File: src/rtl/spi_ram_loader.sv
// SPI mode-0 slave that loads and reads back the CPU's single-port RAM.
// Owns the RAM port and holds the CPU for the duration of each frame.
module spi_ram_loader #(
    parameter int ADDR_WIDTH = 8,
    parameter int DATA_WIDTH = 32
) (
    input  logic                  clk,
    input  logic                  rst_n,
    input  logic                  sclk,
    input  logic                  cs_n,
    input  logic                  mosi,
    output logic                  miso,
    output logic                  mem_en,
    output logic                  mem_we,
    output logic [ADDR_WIDTH-1:0] mem_addr,
    output logic [DATA_WIDTH-1:0] mem_wdata,
    input  logic [DATA_WIDTH-1:0] mem_rdata,
    output logic                  cpu_hold,
    output logic [15:0]           wr_count,
    output logic                  frame_err
);

    typedef enum logic [2:0] {
        IDLE    = 3'd0,
        CMD     = 3'd1,
        ADDR    = 3'd2,
        WRITE   = 3'd3,
        READ    = 3'd4,
        DISCARD = 3'd5
    } state_t;

    localparam logic [4:0] LAST_BYTE_BIT = 5'd7;
    localparam logic [4:0] LAST_WORD_BIT = 5'(DATA_WIDTH - 1);

    state_t                  state_r;
    logic [2:0]              sclk_sync_r;
    logic [2:0]              cs_sync_r;
    logic [1:0]              mosi_sync_r;
    logic [4:0]              bit_cnt_r;
    logic [7:0]              byte_r;
    logic [DATA_WIDTH-1:0]   wshreg_r;
    logic [DATA_WIDTH-1:0]   shreg_r;
    logic [ADDR_WIDTH-1:0]   ptr_r;
    logic                    is_read_r;
    logic                    wr_pend_r;

    logic                    rise_s, fall_s, cs_fall_s, cs_rise_s, mosi_s;
    logic                    active_s, byte_done_s, word_done_s, end_s, abort_err_s;
    logic [4:0]              cnt_after_s;
    logic [7:0]              byte_next_s;
    logic [DATA_WIDTH-1:0]   word_next_s;
    logic [ADDR_WIDTH-1:0]   addr_new_s;

    assign rise_s      = sclk_sync_r[1] & ~sclk_sync_r[2];
    assign fall_s      = ~sclk_sync_r[1] & sclk_sync_r[2];
    assign cs_fall_s   = ~cs_sync_r[1] & cs_sync_r[2];
    assign cs_rise_s   = cs_sync_r[1] & ~cs_sync_r[2];
    assign mosi_s      = mosi_sync_r[1];
    assign byte_next_s = {byte_r[6:0], mosi_s};
    assign word_next_s = {wshreg_r[DATA_WIDTH-2:0], mosi_s};
    assign addr_new_s  = byte_next_s[ADDR_WIDTH-1:0];
    assign miso        = (state_r == READ) & shreg_r[DATA_WIDTH-1];

    // Edge qualification, address bypass and abort classification.
    always_comb begin
        active_s    = 1'b0;
        byte_done_s = 1'b0;
        word_done_s = 1'b0;
        cnt_after_s = bit_cnt_r;
        mem_addr    = ptr_r;
        if ((state_r == CMD) || (state_r == ADDR)) begin
            active_s    = 1'b1;
            byte_done_s = rise_s && (bit_cnt_r == LAST_BYTE_BIT);
        end else if ((state_r == WRITE) || (state_r == READ)) begin
            active_s    = 1'b1;
            word_done_s = rise_s && (bit_cnt_r == LAST_WORD_BIT);
        end else begin
            active_s    = 1'b0;
        end
        if (active_s && rise_s) begin
            cnt_after_s = (byte_done_s || word_done_s) ? 5'd0 : bit_cnt_r + 5'd1;
        end else begin
            cnt_after_s = bit_cnt_r;
        end
        // The read prefetch must see the incoming address in the same cycle.
        if ((state_r == ADDR) && byte_done_s) begin
            mem_addr = addr_new_s;
        end else begin
            mem_addr = ptr_r;
        end
        end_s       = cs_rise_s && (state_r != IDLE);
        abort_err_s = active_s && ((cnt_after_s != 5'd0) || (state_r == ADDR));
    end

    // Input synchronizers with one extra history stage for edge detection.
    always_ff @(posedge clk or negedge rst_n) begin
        if (!rst_n) begin
            sclk_sync_r <= 3'd0;
            cs_sync_r   <= 3'd0;
            mosi_sync_r <= 2'd0;
        end else begin
            sclk_sync_r <= {sclk_sync_r[1:0], sclk};
            cs_sync_r   <= {cs_sync_r[1:0], cs_n};
            mosi_sync_r <= {mosi_sync_r[0], mosi};
        end
    end

    // Frame FSM, RAM write pulse, pointer and write counter.
    always_ff @(posedge clk or negedge rst_n) begin
        if (!rst_n) begin
            state_r   <= IDLE;
            bit_cnt_r <= 5'd0;
            byte_r    <= 8'd0;
            wshreg_r  <= '0;
            shreg_r   <= '0;
            ptr_r     <= '0;
            is_read_r <= 1'b0;
            wr_pend_r <= 1'b0;
            mem_en    <= 1'b0;
            mem_we    <= 1'b0;
            mem_wdata <= '0;
            cpu_hold  <= 1'b0;
            wr_count  <= 16'd0;
            frame_err <= 1'b0;
        end else begin
            frame_err <= 1'b0;
            mem_en    <= 1'b0;
            mem_we    <= 1'b0;
            if (wr_pend_r) begin
                mem_en    <= 1'b1;
                mem_we    <= 1'b1;
                wr_pend_r <= 1'b0;
            end
            if (mem_en) begin
                ptr_r <= ptr_r + ADDR_WIDTH'(1);
                if (wr_count != 16'hFFFF) begin
                    wr_count <= wr_count + 16'd1;
                end
                // A word that completed as the frame closed keeps the CPU held until written.
                if (state_r == IDLE) begin
                    cpu_hold <= 1'b0;
                end
            end
            case (state_r)
                IDLE: begin
                    if (cs_fall_s) begin
                        state_r   <= CMD;
                        bit_cnt_r <= 5'd0;
                        cpu_hold  <= 1'b1;
                    end
                end
                CMD: begin
                    if (rise_s) begin
                        byte_r    <= byte_next_s;
                        bit_cnt_r <= cnt_after_s;
                        if (byte_done_s) begin
                            case (byte_next_s)
                                8'h01: begin
                                    is_read_r <= 1'b0;
                                    state_r   <= ADDR;
                                end
                                8'h02: begin
                                    is_read_r <= 1'b1;
                                    state_r   <= ADDR;
                                end
                                default: state_r <= DISCARD;
                            endcase
                        end
                    end
                end
                ADDR: begin
                    if (rise_s) begin
                        byte_r    <= byte_next_s;
                        bit_cnt_r <= cnt_after_s;
                        if (byte_done_s) begin
                            if (is_read_r) begin
                                state_r <= READ;
                                shreg_r <= mem_rdata;
                                ptr_r   <= addr_new_s + ADDR_WIDTH'(1);
                            end else begin
                                state_r <= WRITE;
                                ptr_r   <= addr_new_s;
                            end
                        end
                    end
                end
                WRITE: begin
                    if (rise_s) begin
                        wshreg_r  <= word_next_s;
                        bit_cnt_r <= cnt_after_s;
                        if (word_done_s) begin
                            mem_wdata <= word_next_s;
                            wr_pend_r <= 1'b1;
                        end
                    end
                end
                READ: begin
                    if (rise_s) begin
                        bit_cnt_r <= cnt_after_s;
                        if (word_done_s) begin
                            shreg_r <= mem_rdata;
                            ptr_r   <= ptr_r + ADDR_WIDTH'(1);
                        end
                    end else if (fall_s && (bit_cnt_r != 5'd0)) begin
                        shreg_r <= {shreg_r[DATA_WIDTH-2:0], 1'b0};
                    end
                end
                DISCARD: begin
                    bit_cnt_r <= 5'd0;
                end
                default: state_r <= IDLE;
            endcase
            if (end_s) begin
                state_r   <= IDLE;
                bit_cnt_r <= 5'd0;
                frame_err <= abort_err_s;
                cpu_hold  <= (state_r == WRITE) && word_done_s;
            end
        end
    end

endmodule
File: config.mk
export PLATFORM = ihp-sg13g2
export DESIGN_NAME = spi_ram_loader
export DESIGN_NICKNAME = d
export VERILOG_FILES = /design/src/rtl/spi_ram_loader.sv
export SDC_FILE = /design/constraint.sdc
export NUM_CORES = 1
export LEC_CHECK = 0
export BUFFER_PORTS_ARGS = -buffer_cell sg13g2_buf_2
export CAP_MARGIN = 25
export CORE_ASPECT_RATIO = 0.8
export CORE_UTILIZATION = 58
export CTS_BUF_LIST = sg13g2_buf_8 sg13g2_buf_16
export DETAILED_ROUTE_END_ITERATION = 12
export PLACE_DENSITY = 0.82
export RECOVER_POWER = 25
export SYNTH_ARGS = -nofsm -noshare
export SYNTH_HDL_FRONTEND = slang
export SYNTH_SLANG_ARGS = --single-unit
File: constraint.sdc
create_clock -name clk -period 1.67 [get_ports clk]
set_clock_uncertainty 0.2 [all_clocks]
set_input_delay 0.0835 -clock clk [delete_from_list [all_inputs] [get_ports clk]]
set_output_delay 0.0835 -clock clk [all_outputs]
set_load 0.1 [all_outputs]
### Word-level counts from Yosys, hierarchy flattened

Cells that the tools add are included.

| operators by class | value |
|---|---|
| shifts and indexed selects | 0 |
| divide/modulo/power cells | 0 |
| eq/ne operators | 22 |
| add/sub/neg operators | 4 |
| muxes and demuxes | 46 |
| order comparisons | 0 |
| bitwise logic cells | 9 |
| $mul | 0 |
| reductions and logical operators | 31 |

Operator list:

| operator | number |
|---|---|
| 2-to-1 mux 32 bit | 6 |
| case mux 32 bit (2 select lines) | 1 |
| 2-to-1 mux 8 bit | 7 |
| 2-to-1 mux 5 bit | 5 |
| 2-to-1 mux 3 bit | 8 |
| inequality test 3 bit (second input constant) | 6 |
| adder 16 x 1 -> 16 bit (second input constant) | 1 |
| adder 8 x 1 -> 8 bit (second input constant) | 2 |
| inequality test 16 bit (second input constant) | 1 |
| case mux 8 bit (2 select lines) | 1 |
| 2-to-1 mux 1 bit | 15 |
| case mux 5 bit (3 select lines) | 1 |
| case mux 3 bit (4 select lines) | 1 |
| AND reduction 6 bit | 2 |
| nonzero test 5 bit | 2 |
| equality test 8 x 1 -> 1 bit (second input constant) | 1 |
| equality test 8 x 2 -> 1 bit (second input constant) | 1 |
| logical AND 1 bit | 8 |
| equality test 3 x 2 -> 1 bit (second input constant) | 2 |
| equality test 3 bit (second input constant) | 2 |
| inequality test 2 bit (second input constant) | 3 |
| AND reduction 2 bit | 3 |
| AND reduction 3 bit | 2 |
| adder 5 x 1 -> 5 bit (second input constant) | 1 |
| other kinds (18) | 30 |

| storage, ports and cells | value |
|---|---|
| bits in registers | 147 |
| bits of input ports | 37 |
| memory bits (read-only) | 0 |
| memories kept | 0 |
| memory bits (writable) | 0 |
| latch bits | 0 |
| output and inout bits | 61 |
| logic and storage cells | 128 |

### Longest topological paths before layout

| logic depth | value |
|---|---|
| word-level depth | 12 |
| depth in mapped cells | 9 |
| depth with buffers taken out | 5 |

### Worst setup path after synthesis

OpenSTA, ideal clock, no wires.

| timing | value |
|---|---|
| path kind | reg2out |
| from | register sclk_sync_r[2] |
| to | output mem_addr[0] |
| data arrival time | 1517 ps |
| slack | -130 ps |
| stages on the path, launching flop included | 9 |
| data required time | 1387 ps |
| buffers on the path | 4 |
| cells stage by stage | dfrbpq_1 -> nand2b_1 -> buf_1 -> nor4_2 -> buf_8 -> and2_1 -> buf_8 -> buf_16 -> o21ai_1 |

| on the way | value |
|---|---|
| cells in the longest elaborated chain, start to end | 6 |

Ends and longest elaborated chain:

| what | RTL line | source |
|---|---|---|
| from (decl) | 36 | `logic [2:0] sclk_sync_r;` |
| from (signal assigned) | 102 | `sclk_sync_r <= {sclk_sync_r[1:0], sclk};` |
| NOT 1 bit | 54 | `assign rise_s = sclk_sync_r[1] & ~sclk_sync_r[2];` |
| AND 1 bit | 54 |  |
| logical AND 1 bit | 73 | `byte_done_s = rise_s && (bit_cnt_r == LAST_BYTE_BIT);` |
| 2-to-1 mux 1 bit | 71 | `if ((state_r == CMD) \|\| (state_r == ADDR)) begin` |
| logical AND 1 bit | 86 | `if ((state_r == ADDR) && byte_done_s) begin` |
| 2-to-1 mux 8 bit | 86 |  |
| to (decl) | 15 | `output logic [ADDR_WIDTH-1:0] mem_addr,` |

Every way passes these cells.

### Final worst setup path

Same ends and word-level chain as after synthesis.

==> flow_metrics.tcl <==
set metrics [dict create \
    status "finished with violations" \
    violations "max-fanout violations, negative setup slack" \
    yosys-top-cells-area "dfrbpq_1, mux2_1, buf_8" \
    ff_latch_area_um2 7220 \
    crit_family "simple AND/OR/NAND/NOR gates" \
    timing.fmax_ghz 0.562 \
    critPathArrivalTime_ns 1.50 \
    seq_area_frac_synth_pct 55.5 \
    drv_fanout 1 \
    drtPass1Iterations 4 \
    synth.largest_area_cell "dfrbpq_1" \
    fin_crit_sh_pct 107 \
    yosysUniqueCellTypes 35 \
    critPathLaunchType "flip-flop" \
    cp_slowest_stage_delay_ns 0.22 \
    gp_congestion 0.527 \
    wl_per_cell_um 31.1 \
    cts_tree "built" \
    final_core_util_pct 76.2 \
    route.detailed.drc 0 \
    nets 880 \
    maxSlewHeadroom_pct 85.6 \
    grt-ovfl-total 0 \
    p_leak_nw 498 \
    cap_violations 0 \
    drive_gt1_share_pct 23.3 \
    dieArea_um2 34100 \
    power_density_nw_per_um2 681 \
    crit_required_ns 1.39 \
    die_x_um 202 \
    htree_levels 5 \
    rsz0062_at_grt "true" \
    wirelength_mm 26.6 \
    via_per_inst 6.58 \
    grt_pass1_wl_mm 40.8 \
    crit_type "flip-flop to primary output" \
    grt_pass1_vias 5666 \
    fillCellCount 775 \
    ioPinCount 98 \
    ys_warn_count 1 \
    synth_nets 635 \
    slew_viol_final 0 \
    synthCells 598 \
    syn2layout_area_growth_pct 29.5 \
    cts.reportedPaths.clkPinSlew_ns 0.02 \
    clockBufferDepth 3 \
    cp-end-kind "primary output" \
    path_max_fanout 7 \
    worst_pin_slew_ns 0.362 \
    clockRootBuffer "buf_8" \
    vias 5616 \
    dpl.hpwl_mm 17.2 \
    synthFlopType "dfrbpq_1" \
    track_usage_pct 10.3 \
    antenna_found_initial 0 \
    multi_input_area_um2 5090 \
    vdd_ir_drop_max_mv 17.9 \
    cp_num_buf_inv 2 \
    yosysTopAreaCellShare_pct 55.5 \
    num_antenna_cells 0 \
    synth_area_um2 13000 \
    finalWorstSetupSlack_ns -0.110 \
    io_buffers 97 \
    hold_slack_ns 0.0517 \
    cp_slowest_cell "and2_2" \
    postRouteAntennaNets 0 \
    post-place-ws_ns 0.0283 \
    taps 0 \
    cts_made_buffers 49 \
    start_util_pct 58.9 \
    coreArea_um2 22000 \
    die_h_um 169 \
    place_inst 730 \
    grt_max_degree 17 \
    avgSynthCellArea_um2 21.7 \
    drtIter0Drc 489 \
    ys_ff_latch 147 \
    tns_ns -0.685 \
    rows 35 \
    crit_chain "nand2b_2 > nor4_2 > and2_2 > buf_8 > nand2_2 > o21ai_1 > buf_16" \
    setup_viol 16 \
    stdcell_count 854 \
    min_period_ns 1.78 \
    cts_sinks 147 \
    finalHoldViolCount 0 \
    min_path_type "flip-flop to flip-flop" \
    clk_latency_ns 0.36 \
]
synth_stat cells, drive strengths merged, types with 11 or more instances:
cell type / instances
o21ai: 34
inv: 12
nor3: 12
xnor2: 11
nor2: 28
and2: 11
mux2: 141
nand2: 30
dfrbpq: 147
nand3: 21
a21oi: 30
buf: 45
path summary, 6_finish.rpt:
path | start | endpoint | slack (ns) | cells past startpoint
max | sclk_sync_r[2] | mem_addr[0] | -0.11 | 7
min | sclk_sync_r[1] | sclk_sync_r[2] | 0.05 | 0
max reg2reg | bit_cnt_r[1] | shreg_r[17] | -0.01 | 8
min reg2reg | sclk_sync_r[1] | sclk_sync_r[2] | 0.05 | 0
max in group asynchronous | rst_n | ptr_r[6] | 0.49 | 4
min in group asynchronous | rst_n | mem_wdata[31] | 0.24 | 2
per-stage QoR:
step / instance area, um2 / power [W]
after detailed placement: 14200 / 0.00719
after floorplan: 13000 / 0.00681
final: 16800 / 0.0114
after CTS: 16700 / 0.0114
after global routing: 16800 / 0.0118
after global placement: 14200 / 0.00710
flip-flops by register name, summed over array words and instances (netlist names):
register and cells:
mem_we 1, shreg_r 32, cpu_hold 1, wshreg_r 31, frame_err 1, mosi_sync_r 2
state_r 3, byte_r 7, ptr_r 8, cs_sync_r 3, is_read_r 1, mem_wdata 32
wr_count 16, wr_pend_r 1, bit_cnt_r 5, sclk_sync_r 3
cell type report:
type                    instances  area share, %
clock inverters                13          0.421
multi-input cells             394           30.3
inverters                      12          0.389
repair buffers                239           17.0
clock buffers                  49           8.95
flip-flops and latches        147           43.0
logic make-up (layout without fill, tap and decap cells):
logic type	after synthesis	count (layout)	synth area share [%]
and+or+nand+nor	153	153	11.1
DFF	147	147	55.5
muxes	141	141	19.7
AOI/OAI and AO/OA	81	81	6.10
buffers and inverters	57	313	5.47
xor gates and xnor gates	19	19	2.13
layout by cell type (no fill, tap or decap), types with 5 or more instances in the layout:
cell type      instances
and3_1                 7
nand2b_1               8
dfrbpq_1             139
buf_8                 49
nand2_1               27
xnor2_1               11
buf_1                 75
mux2_2                 5
nor4_1                 5
and2_1                10
dfrbpq_2               8
o21ai_1               34
a22oi_1               10
buf_4                  5
dlygate4sd3_1         43
a21oi_1               28
buf_16                23
buf_2                 93
nand4_1                9
nor2b_1               10
inv_1                 25
nor3_1                11
nand3_1               21
nor2_1                22
xor2_1                 8
mux2_1               136
nor2_2                 6
where the power goes:
| group | internal [W] | switching [W] |
|---|---|---|
| clock | 0.00286 | 0.00125 |
| combinational | 0.000804 | 0.000881 |
| sequential | 0.00540 | 0.000251 |
| total | 0.00907 | 0.00238 |
timing repair:
action / in CTS / in global routing
setup buffers: 10 / 10
resized for setup: 24 / 8
gates cloned: 0 / 0
pin swaps: 4 / 5
hold buffers: 43 / 0
setup endpoints to repair: 10 / 61
endpoints found under the hold margin: 48 / 0
metal layers:
layer   vias up  wire, um  GRT usage [%]
Metal4        2      1180          0.278
Metal2     2658     14800           28.2
Metal5        -        18              0
Metal1     2748         -              -
Metal3      208     10600           14.4
Note: power is estimated with default switching activity, not from simulation.
